===== config.mk =====
export PLATFORM = asap7
export DESIGN_NAME = sd_acq_sched
export DESIGN_NICKNAME = d
export VERILOG_FILES = /design/src/rtl/sd_acq_sched.sv
export SDC_FILE = /design/constraint.sdc
export NUM_CORES = 1
export LEC_CHECK = 0
export BUFFER_PORTS_ARGS = -buffer_cell BUFx2_ASAP7_75t_R
export CAP_MARGIN = 20
export CORE_ASPECT_RATIO = 2
export CORE_UTILIZATION = 55
export CORNER = WC
export DETAILED_ROUTE_END_ITERATION = 12
export PLACE_DENSITY = 0.78
export SLEW_MARGIN = 30
export SYNTH_ARGS = -nofsm -noshare
export SYNTH_HDL_FRONTEND = slang
export SYNTH_SLANG_ARGS = --single-unit

===== constraint.sdc =====
# times in ps, capacitances in fF
create_clock -name clk_sys -period 1520 [get_ports clk_sys]
set_input_delay 304 -clock clk_sys [delete_from_list [all_inputs] [get_ports clk_sys]]
set_output_delay 304 -clock clk_sys [all_outputs]
set_load 3 [all_outputs]

===== src/rtl/sd_acq_sched.sv =====
// rtl/sd_acq_sched.sv - replays a shadow table into the acquisition coder, then sequences start strobes per window
// Optional watchdog on window open/close: define SD_ACQ_SCHED_TIMEOUT_EN.
module sd_acq_sched #(
  parameter int          NWORDS = 11,
  parameter int          ACQ_PW = 4,
  parameter int          GAP    = 8,
  parameter logic [21:0] TMO    = 22'h3FFFFF
) (
  input  logic        clk_sys,
  input  logic        rst_n,
  input  logic        host_we,
  input  logic [3:0]  host_addr,
  input  logic [15:0] host_wdata,
  input  logic        seq_start,
  input  logic        seq_abort,
  input  logic [15:0] echo_num,
  input  logic        acq_en,
  output logic [3:0]  sd_sacq_choice,
  output logic [15:0] sd_sacq_data,
  output logic        sd_sacq_load,
  output logic        s_acq1,
  output logic        busy,
  output logic        seq_done,
  output logic [15:0] echo_cnt,
  output logic        host_err,
  output logic        tmo_err
);

  typedef enum logic [2:0] {
    IDLE, LOAD, LGAP, ARM, WOPEN, WCLOSE, GAPW, DONE
  } state_t;

  localparam logic [4:0]  NW       = 5'(NWORDS);
  localparam logic [3:0]  LAST_IDX = 4'(NWORDS - 1);
  localparam logic [15:0] PW_LAST  = 16'(ACQ_PW - 1);
  localparam logic [15:0] GAP_LAST = 16'(GAP - 1);

  state_t      state, state_d;
  logic [3:0]  idx;
  logic [15:0] tbl [16];
  logic [3:0]  choice_q;
  logic [15:0] data_q;
  logic [15:0] num_q;
  logic [15:0] echo_cnt_q;
  logic        host_err_q;
  logic [15:0] cnt;
  logic        acq_s1, acq_s2, acq_s3;
  logic        acq_rise, acq_fall;
  logic        timeout;

  assign acq_rise = acq_s2 & ~acq_s3;
  assign acq_fall = ~acq_s2 & acq_s3;

  always_comb begin
    state_d = state;
    case (state)
      IDLE:   if (seq_start) state_d = LOAD;
      LOAD:   state_d = LGAP;
      LGAP:   state_d = (idx == LAST_IDX) ? ARM : LOAD;
      ARM: begin
        if (num_q == 16'd0)     state_d = DONE;
        else if (cnt == PW_LAST) state_d = WOPEN;
      end
      WOPEN:  if (acq_rise) state_d = WCLOSE;
      WCLOSE: if (acq_fall) state_d = GAPW;
      GAPW:   if (cnt == GAP_LAST) state_d = (echo_cnt_q == num_q) ? DONE : ARM;
      DONE:   state_d = IDLE;
      default: state_d = IDLE;
    endcase
    // Start wins over abort in IDLE because this override only applies once busy.
    if (state != IDLE && (seq_abort || timeout)) state_d = IDLE;
  end

  always_ff @(posedge clk_sys or negedge rst_n) begin
    if (!rst_n) begin
      state      <= IDLE;
      idx        <= '0;
      choice_q   <= '0;
      data_q     <= '0;
      num_q      <= '0;
      echo_cnt_q <= '0;
      host_err_q <= 1'b0;
      cnt        <= '0;
      acq_s1     <= 1'b0;
      acq_s2     <= 1'b0;
      acq_s3     <= 1'b0;
      for (int i = 0; i < 16; i++) tbl[i] <= '0;
    end else begin
      state  <= state_d;
      cnt    <= (state_d != state) ? 16'd0 : cnt + 16'd1;
      acq_s1 <= acq_en;
      acq_s2 <= acq_s1;
      acq_s3 <= acq_s2;
      if (host_we) begin
        if (state != IDLE)                 host_err_q <= 1'b1;
        else if ({1'b0, host_addr} < NW)   tbl[host_addr] <= host_wdata;
      end
      case (state)
        IDLE: if (seq_start) begin
          num_q      <= echo_num;
          echo_cnt_q <= '0;
          host_err_q <= 1'b0;
          idx        <= '0;
        end
        LOAD: begin
          choice_q <= idx;
          data_q   <= tbl[idx];
        end
        LGAP: if (idx != LAST_IDX) idx <= idx + 4'd1;
        WCLOSE: if (state_d == GAPW && echo_cnt_q != 16'hFFFF) echo_cnt_q <= echo_cnt_q + 16'd1;
        default: ;
      endcase
    end
  end

`ifdef SD_ACQ_SCHED_TIMEOUT_EN
  logic [21:0] wdog;
  logic        tmo_err_q;

  assign timeout = (state == WOPEN || state == WCLOSE) && (wdog == TMO - 22'd1);
  assign tmo_err = tmo_err_q;

  always_ff @(posedge clk_sys or negedge rst_n) begin
    if (!rst_n) begin
      wdog      <= '0;
      tmo_err_q <= 1'b0;
    end else begin
      wdog <= (state == WOPEN || state == WCLOSE) ? wdog + 22'd1 : 22'd0;
      if (state == IDLE && seq_start) tmo_err_q <= 1'b0;
      else if (timeout)               tmo_err_q <= 1'b1;
    end
  end
`else
  logic unused_tmo;
  assign unused_tmo = ^TMO;
  assign timeout    = 1'b0;
  assign tmo_err    = 1'b0;
`endif

  // Coder bus shows the live entry during LOAD and holds it afterwards.
  assign sd_sacq_choice = (state == LOAD) ? idx : choice_q;
  assign sd_sacq_data   = (state == LOAD) ? tbl[idx] : data_q;
  assign sd_sacq_load   = (state == LOAD);
  assign s_acq1         = (state == ARM) && (num_q != 16'd0);
  assign busy           = (state != IDLE);
  assign seq_done       = (state == DONE) && !seq_abort;
  assign echo_cnt       = echo_cnt_q;
  assign host_err       = host_err_q;

endmodule


==> results.sh, run 1 <==
export IMPL_port_buffers=82
export IMPL_path_common_cell="OR3x1"
export IMPL_gr_total_overflow=0
export IMPL_cpPeakStageDelay_ps=173
export IMPL_synthesis_area_um2=194
export IMPL_layout_nets=1706
export IMPL_grtUsageTotal_pct=10.5
export IMPL_cts_root_buffer="BUFx8"
export IMPL_crit_arrival_ps=716
export IMPL_hpwl_mm=2.64
export IMPL_insertion_delay_ps=119
export IMPL_post_layout_nonfiller_instances=1868
export IMPL_synth_most_common_cell="DFFASRHQNx1"
export IMPL_required_ps=1216
export IMPL_dieArea_um2=436
export IMPL_initialDrtViolationCount=411
export IMPL_critPathKind="reg2out"
export IMPL_antenna_cells=0
export IMPL_nFillCells=1709
export IMPL_slew_headroom_pct=34.1
export IMPL_timing_final_max_slew_violations=0
export IMPL_cp_max_fo=42
export IMPL_fin_crit_ps=1020
export IMPL_fin_hold_ws_ps=67.7
export IMPL_maxCapViolations=0
export IMPL_rsz0062_at_grt="false"
export IMPL_finalWeightedCongestion=0.589
export IMPL_clockBufferDepth=3
export IMPL_fp_dieH_um=28.6
export IMPL_die_w_um=15.3
export IMPL_grt_pass1_wl_mm=6.11
export IMPL_grt_pass1_vias=12007
export IMPL_clk_pin_slew_ps=26
export IMPL_grtUsagem2_pct=28.2
export IMPL_vias_per_cell=7.16
export IMPL_cts_setup_buffers=0
export IMPL_start_util_pct=55.4
export IMPL_fin_crit_sh_pct=67.1
export IMPL_startpoint_type="register"
export IMPL_placedCellCount=1829
export IMPL_cts_tree="built"
export IMPL_vdd_drop_max_mv=1.06
export IMPL_async_flop_share_pct=100
export IMPL_cts_sinks=255
export IMPL_row_count=98
export IMPL_drc_errors=0
export IMPL_hold_class="reg2reg"
export IMPL_syn_inst=1357
export IMPL_critPathCaptureType="output pin"
export IMPL_vias=13369
export IMPL_grt_max_degree=89
export IMPL_p_leak_nw=2200
export IMPL_synth_area_leaders="DFFASRHQNx1 (50%), NAND2x1 (7.4%), AO21x1 (6.9%)"
export IMPL_totalWireLength_mm=3.82
export IMPL_tightest_slew_ps=211
export IMPL_hold_violations=0
export IMPL_htree_levels=1
export IMPL_drt_wirelength_per_cell_um=2.04
export IMPL_yosysTopAreaCellShare_pct=49.8
export IMPL_final_util_pct=63.8
export IMPL_yosysUniqueCellTypes=34
export IMPL_ys_ff_latch=255
export IMPL_status="finished clean"
export IMPL_path_buf_inv=2
export IMPL_slowest_stage="DFFASRHQNx1"
export IMPL_globalRoutem3Util_pct=20.1
export IMPL_final_antenna_net_count=0
export IMPL_final_cell_area_um2=223
export IMPL_register_area_um2=96.7
export IMPL_yosysTopAreaCell="DFFASRHQNx1"
export IMPL_multi_input_area_um2=84.0
export IMPL_drtPass1Iterations=4
export IMPL_clock_fmax_mhz=980
export IMPL_synth_area_per_cell_um2=0.143
export IMPL_setup_viol=0
export IMPL_crit_family="flip-flops"
export IMPL_drive_above_1_share_pct=25.1
export IMPL_synth_seq_area_share_pct=49.8
export IMPL_core_area_um2=350
export IMPL_syn_to_final_growth_pct=15.1
export IMPL_ys_top_cells_by_count="DFFASRHQNx1 (255), NAND2x1 (165), AO21x1 (153)"
export IMPL_ios=84
export IMPL_skew_ps=11.7
export IMPL_path_cells="BUFx3, NAND2x1, OA211x2, OR3x1, AND3x1, OR3x1, OA21x2, BUFx2"
export IMPL_synth_ff_type="DFFASRHQNx1"
export IMPL_yosys_warnings=1
export IMPL_grt_busiest_layer="M2"
export IMPL_post_cts_resized=0
export IMPL_p_per_area_nw_per_um2=3320
export IMPL_m4_usage_pct=1.78
export IMPL_holdBufCountCts=0
export IMPL_setup_tns_ps=0
export IMPL_placed_area_um2=214
export IMPL_cts_buffers_inserted=14
==> report_power, final <==
part	switching, mW	internal (mW)	leakage [nW]
Combinational	0.139	0.182	1430
Clock	0.0522	0.0573	117
Sequential	0.0561	0.254	649
Total	0.247	0.493	2200
==> worst reg2reg max path: stages, from the launching register on <==
cell and delay (ps):
DFFASRHQNx1 85, BUFx2 72, INVx1 64, OR4x1 40, BUFx2 104, AO211x2 92
OAI21x1 34, AOI21x1 90, AO21x1 56, OR2x2 29
==> routing by layer <==
metal  vias up  wire, um
M4          68       472
M1        4873         -
M7           -         0
M6           0         0
M3         988      1860
M5           0        80
M2        7440      1400
==> cell type report <==
class	instances	area share (%)
sequential	255	43.3
multi-input combinational	872	37.6
tie	256	5.01
timing repair buffer	142	6.67
clock buffer	21	2.36
inverter	123	2.41
clock inverter	3	0.144
tap	196	2.56
==> worst paths after layout <==
kind | start | end | slack (ps) | depth (start not counted)
worst max-delay path | idx[0]$_DFFE_PN0P_ | sd_sacq_data[0] | 500 | 8
worst min-delay path | acq_s1$_DFF_PN0_ | acq_s2$_DFF_PN0_ | 68 | 1
worst max register to register | idx[2]$_DFFE_PN0P_ | echo_cnt[13]$_DFFE_PN0P_ | 824 | 9
worst min register to register | acq_s1$_DFF_PN0_ | acq_s2$_DFF_PN0_ | 68 | 1
max in group asynchronous | rst_n | tbl[108]$_DFFE_PN0P_ | 1098 | 4
min in group asynchronous | rst_n | data_q[9]$_DFF_PN0_ | 193 | 1
==> state kept, by name, indices dropped and copies added, names as in the netlist, 3 cells and up <==
signal / cells
choice_q: 4
cnt: 16
data_q: 16
echo_cnt: 16
idx: 4
num_q: 16
state: 3
tbl: 176
==> cells by family (layout without fill, tap and decap cells) <==
family	Yosys count	in the layout	share of synthesized area (%)
other	2	256	0.0451
buffers and inverters	228	289	6.86
AOI/OAI and AO/OA	370	370	19.5
and+or+nand+nor	481	481	22.1
adders and majority gates	1	1	0.0676
xor gates and xnor gates	20	20	1.65
DFF	255	255	49.8
==> placed cells by master (no fill, tap or decap), types with 11 or more instances in the layout <==
master       synthesis  final
AND2x2              32     32
AND3x1              50     50
AND4x1              15     15
AO21x1             153    153
BUFx16f              0     16
BUFx2               98    102
BUFx6f               2     21
DFFASRHQNx1        255    255
INVx1              123    123
NAND2x1            165    165
NOR2x1             115    115
OA211x2             71     71
OA21x2             108    108
OAI22x1             16     16
OR2x2               14     14
OR3x1               67     67
OR4x1               11     11
TIEHIx1              1    255
XOR2x2              19     19
==> per-stage QoR <==
| step | total power [mW] | worst slack (ps) |
|---|---|---|
| global placement | 0.619 | 605 |
| global route | 0.767 | 464 |
| detailed placement | 0.628 | 618 |
| floorplan | 0.583 | 779 |
| CTS | 0.737 | 488 |
| finish | 0.742 | 500 |
Note: power is estimated with default switching activity, not from simulation.
==> inputs of run 2 (changes only) <==
clock period = 1060 ps   (was 1520 ps; I/O delays follow)
==> run 2 against run 1 <==
Against the previous run:
- final cell count decreased by 0.75%
- hold slack better by 2.9 ps
- highest routed layer unchanged
- power grew 42%
- critical path type unchanged
- routed wire length is 1.1% higher
- sequential cell count is the same
- non-clock buffer count fell by 14
- sequential share of layout area increased by 0.65 points
- global-route usage is 0.24 points higher
- via count is 1.9% lower
- final area down 1.5%
==> results.sh, run 2 (same netlist as run 1, synthesis figures left out) <==
export IMPL_drc_errors=0
export IMPL_wl_m4_um=458
export IMPL_cts_setup_buffers=0
export IMPL_grt_pass1_vias=12140
export IMPL_gr_total_overflow=0
export IMPL_crit_arrival_ps=710
export IMPL_syn_to_final_growth_pct=13.4
export IMPL_ios=84
export IMPL_clk_pin_slew_ps=24
export IMPL_drt_wirelength_per_cell_um=2.08
export IMPL_fp_dieH_um=28.6
export IMPL_maxCapViolations=0
export IMPL_timing_final_max_slew_violations=0
export IMPL_clockBufferDepth=3
export IMPL_setup_tns_ps=0
export IMPL_start_util_pct=55.4
export IMPL_wl_m3_mm=1.95
export IMPL_grt_max_degree=97
export IMPL_largest_reg_flops=176
export IMPL_drive_above_1_share_pct=24.4
export IMPL_grtUsageTotal_pct=10.7
export IMPL_setup_viol=0
export IMPL_final_cell_mix="DFFASRHQNx1 (255), TIEHIx1 (255), NAND2x1 (165)"
export IMPL_post_cts_resized=0
export IMPL_cts_root_buffer="BUFx8"
export IMPL_p_per_area_nw_per_um2=4780
export IMPL_fin_crit_ps=922
export IMPL_post_layout_nonfiller_instances=1854
export IMPL_clock_fmax_mhz=1080
export IMPL_tightest_slew_ps=218
export IMPL_required_ps=848
export IMPL_holdBufCountCts=0
export IMPL_antenna_cells=0
export IMPL_hold_violations=0
export IMPL_placed_area_um2=214
export IMPL_port_buffers=82
export IMPL_skew_ps=10.8
export IMPL_hold_class="reg2reg"
export IMPL_totalWireLength_mm=3.86
export IMPL_vdd_drop_max_mv=1.76
export IMPL_wirelength_m2_mm=1.37
export IMPL_p_leak_nw=2090
export IMPL_drtPass1Iterations=4
export IMPL_fin_crit_sh_pct=87.0
export IMPL_grt_pass1_wl_mm=6.21
export IMPL_dieArea_um2=436
export IMPL_cts_sinks=255
export IMPL_layout_nets=1692
export IMPL_startpoint_type="register"
export IMPL_hpwl_mm=2.64
export IMPL_insertion_delay_ps=118
export IMPL_htree_levels=1
export IMPL_cts_buffers_inserted=14
export IMPL_critPathCaptureType="output pin"
export IMPL_vias_per_cell=7.07
export IMPL_critPathKind="reg2out"
export IMPL_slew_headroom_pct=31.9
export IMPL_final_cell_area_um2=220
export IMPL_finalWeightedCongestion=0.559
export IMPL_status="finished clean"
export IMPL_core_area_um2=350
export IMPL_initialDrtViolationCount=336
export IMPL_placedCellCount=1826
export IMPL_cts_tree="built"
export IMPL_die_w_um=15.3
export IMPL_top_register="tbl"
export IMPL_row_count=98
export IMPL_vias=13112
export IMPL_rsz0062_at_grt="false"
export IMPL_cp_max_fo=25
export IMPL_final_antenna_net_count=0
## run 2: cell count changes in the layout (fill, tap and decap cells not counted)
cell,before,now
BUFx10,7,5
BUFx12,1,0
BUFx12f,3,0
BUFx2,102,100
BUFx24,1,0
BUFx3,3,12
BUFx4f,2,0
BUFx5,1,2
BUFx6f,21,11
BUFx8,6,4
INVx3,0,1
INVx6,2,0
## run 2: through the flow
step | worst slack [ps] | hold slack, ps | power [mW] | utilization [%]
6_report | 138 | 70.6 | 1.05 | 62.9
5_1_grt | 104 | 72.2 | 1.09 | 62.9
4_1_cts | 141 | 69.8 | 1.05 | 62.6
3_5_place_dp | 270 | 69.8 | 0.896 | 61.1
3_3_place_gp | 288 | 69.3 | 0.884 | 60.3
2_1_floorplan | 411 | 67.2 | 0.835 | -
## run 2: routing by layer
layer | vias up | part of all wire, % | GRT usage, %
M1 | 4845 | - | -
M2 | 7336 | 35 | 27.0
M3 | 869 | 51 | 21.8
M4 | 62 | 12 | 2.06
M5 | 0 | 2.0 | 1.94
M6 | 0 | 0 | 0
M7 | - | 0 | 0
## run 2: worst max-delay path, stage by stage, from the launching register on
cell and delay [ps]:
DFFASRHQNx1 145, INVx1 78, OR3x1 58, BUFx2 75, INVx1 121, OA21x2 67
BUFx2 38
## run 2: where the power goes
group          internal (mW)  switching, mW
Sequential             0.364         0.0770
Clock                 0.0785         0.0729
Combinational          0.258          0.200
Total                  0.701          0.350
## run 2: layout make-up
type,instances,area [um^2]
multi-input combinational,872,84.0
inverter,123,5.38
sequential,255,96.7
fill,1729,130
clock inverter,2,0.160
tap,196,5.72
clock buffer,22,5.15
timing repair buffer,128,11.9
tie,256,11.2
## run 2: final timing paths
path | start | endpoint | slack (ps) | cells past startpoint
worst min-delay path | acq_s1$_DFF_PN0_ | acq_s2$_DFF_PN0_ | 71 | 1
worst min register to register | acq_s1$_DFF_PN0_ | acq_s2$_DFF_PN0_ | 71 | 1
min in group asynchronous | rst_n | tbl[122]$_DFFE_PN0P_ | 105 | 1
max in group asynchronous | rst_n | tbl[146]$_DFFE_PN0P_ | 692 | 4
worst max-delay path | state[1]$_DFF_PN0_ | sd_sacq_data[15] | 138 | 6
worst max register to register | idx[1]$_DFFE_PN0P_ | echo_cnt[13]$_DFFE_PN0P_ | 371 | 8
==> inputs of run 3 (changes only) <==
ABC_AREA = 1   (was not set)
CELL_PAD_IN_SITES_DETAIL_PLACEMENT = 1   (was not set)
CELL_PAD_IN_SITES_GLOBAL_PLACEMENT = 2   (was not set)
CORE_UTILIZATION = 42   (was 55)
PLACE_DENSITY = 0.84   (was 0.78)
==> run 3 against run 2 <==
Against the previous run:
- core utilization shrank 15 points
- non-clock buffer count increased by 3
- clock skew rose by 1.0 ps
- via count increased by 0.44%
- die area grew 32%
- area after synthesis grew 3.9%
- sequential power is 3% higher
- clock power grew 3%
- combinational power increased by 17%
- largest cell class unchanged
- highest routed layer unchanged
==> results.sh, run 3 <==
export IMPL_synth_ff_type="DFFASRHQNx1"
export IMPL_final_antenna_net_count=0
export IMPL_largest_reg_flops=176
export IMPL_tightest_slew_ps=217
export IMPL_setup_tns_ps=0
export IMPL_htree_levels=1
export IMPL_rsz0062_at_grt="false"
export IMPL_cts_setup_buffers=0
export IMPL_p_leak_nw=2050
export IMPL_crit_arrival_ps=726
export IMPL_p_switching_mw=0.427
export IMPL_worst_slack_ps=122
export IMPL_antenna_cells=0
export IMPL_synth_seq_area_share_pct=47.9
export IMPL_syn_to_final_growth_pct=13.7
export IMPL_drtPass1Iterations=4
export IMPL_vdd_drop_max_mv=1.87
export IMPL_ios=84
export IMPL_timing_final_max_slew_violations=0
export IMPL_initialDrtViolationCount=292
export IMPL_maxCapViolations=0
export IMPL_cts_sinks=255
export IMPL_start_util_pct=42.4
export IMPL_top_register="tbl"
export IMPL_synth_area_per_cell_um2=0.146
export IMPL_p_per_area_nw_per_um2=5010
export IMPL_p_sw_share_pct=37.1
export IMPL_cts_root_buffer="BUFx8"
export IMPL_startpoint_type="register"
export IMPL_fin_crit_ps=938
export IMPL_fin_hold_ws_ps=69.9
export IMPL_vias_per_cell=6.88
export IMPL_yosysTopAreaCell="DFFASRHQNx1"
export IMPL_skew_ps=11.8
export IMPL_power_frac_seq_pct=39.6
export IMPL_fp_dieH_um=33.0
export IMPL_drc_errors=0
export IMPL_multi_input_area_um2=92.3
export IMPL_drive_above_1_share_pct=20.6
export IMPL_core_area_um2=475
export IMPL_critPathKind="reg2out"
export IMPL_hpwl_mm=3.33
export IMPL_report_power_total_mw=1.15
export IMPL_yosys_warnings=1
export IMPL_hold_class="reg2reg"
export IMPL_row_count=114
export IMPL_drt_wirelength_per_cell_um=2.41
export IMPL_final_cell_mix="DFFASRHQNx1 (255), TIEHIx1 (255), NOR2x1 (248)"
export IMPL_grt_pass1_vias=12661
export IMPL_layout_nets=1722
export IMPL_port_buffers=82
export IMPL_dieArea_um2=577
export IMPL_async_flop_share_pct=100
export IMPL_hold_violations=0
export IMPL_synthesis_area_um2=202
export IMPL_grtUsageTotal_pct=9.64
export IMPL_post_cts_resized=0
export IMPL_ys_top_cells_by_count="DFFASRHQNx1 (255), NOR2x1 (248), AO21x1 (237)"
export IMPL_final_util_pct=48.2
export IMPL_syn_inst=1378
export IMPL_clk_pin_slew_ps=23
export IMPL_yosysUniqueCellTypes=36
export IMPL_setup_viol=0
export IMPL_status="finished clean"
export IMPL_rr_worst_depth=10
export IMPL_vias=13170
export IMPL_clkPwrFrac_pct=13.6
export IMPL_place_ws_ps=254
export IMPL_gr_total_overflow=0
export IMPL_clock_fmax_mhz=1070
export IMPL_totalWireLength_mm=4.61
export IMPL_slew_headroom_pct=32.1
export IMPL_fin_crit_sh_pct=88.5
export IMPL_register_area_um2=96.7
export IMPL_insertion_delay_ps=122
export IMPL_die_w_um=17.5
export IMPL_nFillCells=3062
export IMPL_power_frac_comb_pct=46.8
export IMPL_grt_pass1_wl_mm=7.09
export IMPL_holdBufCountCts=0
export IMPL_finalWeightedCongestion=0.576
export IMPL_grt_max_degree=80
export IMPL_critPathCaptureType="output pin"
export IMPL_p_int_mw=0.721
export IMPL_clockBufferDepth=3
export IMPL_cp_max_fo=24
export IMPL_ys_ff_latch=255
export IMPL_cts_buffers_inserted=15
export IMPL_synth_most_common_cell="DFFASRHQNx1"
export IMPL_yosysTopAreaCellShare_pct=47.9
export IMPL_required_ps=848
export IMPL_synth_area_leaders="DFFASRHQNx1 (48%), NOR2x1 (11%), AO21x1 (10%)"
export IMPL_hold_depth=1
export IMPL_cts_tree="built"
==> run 3: changes by cell type after synthesis, moves of 18 or more <==
cell,change
NOR2x1,+133
XNOR2x2,+19
OR3x1,-47
NAND2x1,-60
AO21x1,+84
OA211x2,-56
INVx1,-25
AND3x1,-27
OA21x2,-18
AOI21x1,+24
AND2x2,-20
==> run 3: through the flow <==
step / instances / instance area, um^2
global route: 1914 / 229
CTS: 1907 / 228
floorplan: 1632 / 213
detailed placement: 1884 / 222
global placement: 1867 / 220
finish: 1914 / 229
==> run 3: layout make-up <==
class	count	area share (%)
Clock inverter	4	0.203
Tie cell	256	4.88
Clock buffer	19	2.18
Inverter	107	2.13
Multi-Input combinational cell	914	40.3
Tap cell	228	2.90
Sequential cell	255	42.1
Timing Repair Buffer	131	5.29
==> run 3: critical path: stages, from the launching register on <==
cell         delay, ps
DFFASRHQNx1        128
INVx1               64
AND3x1             108
INVx2               69
BUFx3               88
AOI221x1            46
AOI22x1             32
BUFx2               49
==> run 3: kinds of logic (layout without fill, tap and decap cells) <==
family	Yosys count	after routing	share of synthesized area (%)
other	2	256	0.0434
AO/OA/AOI/OAI	429	429	21.9
flip-flops	255	255	47.9
XOR/XNOR	46	46	3.66
buffers and inverters	207	261	6.24
AND/OR/NAND/NOR	438	438	20.1
adder cells (fa/ha/maj)	1	1	0.0651
==> run 3: worst paths after layout <==
kind | to | start | slack [ps]
worst max register to register | echo_cnt[6]$_DFFE_PN0P_ | state[0]$_DFF_PN0_ | 379
worst min register to register | acq_s2$_DFF_PN0_ | acq_s1$_DFF_PN0_ | 70
max in group asynchronous | acq_s2$_DFF_PN0_ | rst_n | 710
min in group asynchronous | num_q[10]$_DFFE_PN0P_ | rst_n | 91
worst min-delay path | acq_s2$_DFF_PN0_ | acq_s1$_DFF_PN0_ | 70
worst max-delay path | sd_sacq_data[7] | state[0]$_DFF_PN0_ | 122
==> run 3: layer usage <==
layer / vias up / share of wire (%) / global-route usage [%] / wire, um
M6: 0 / 0 / 0 / 0
M4: 47 / 6.2 / 1.28 / 286
M3: 504 / 58 / 23.3 / 2650
M2: 7754 / 35 / 20.3 / 1610
M1: 4865 / - / - / -
M7: - / 0 / 0 / 0
M5: 0 / 1.3 / 1.26 / 59
==> run 3: power groups by stage <==
stage	Combinational [mW]	Sequential (mW)	Clock, mW
2_1_floorplan	0.460	0.439	0
3_3_place_gp	0.520	0.459	0
3_5_place_dp	0.536	0.460	0
4_1_cts	0.538	0.456	0.160
5_1_grt	0.566	0.462	0.166
6_report	0.537	0.455	0.157
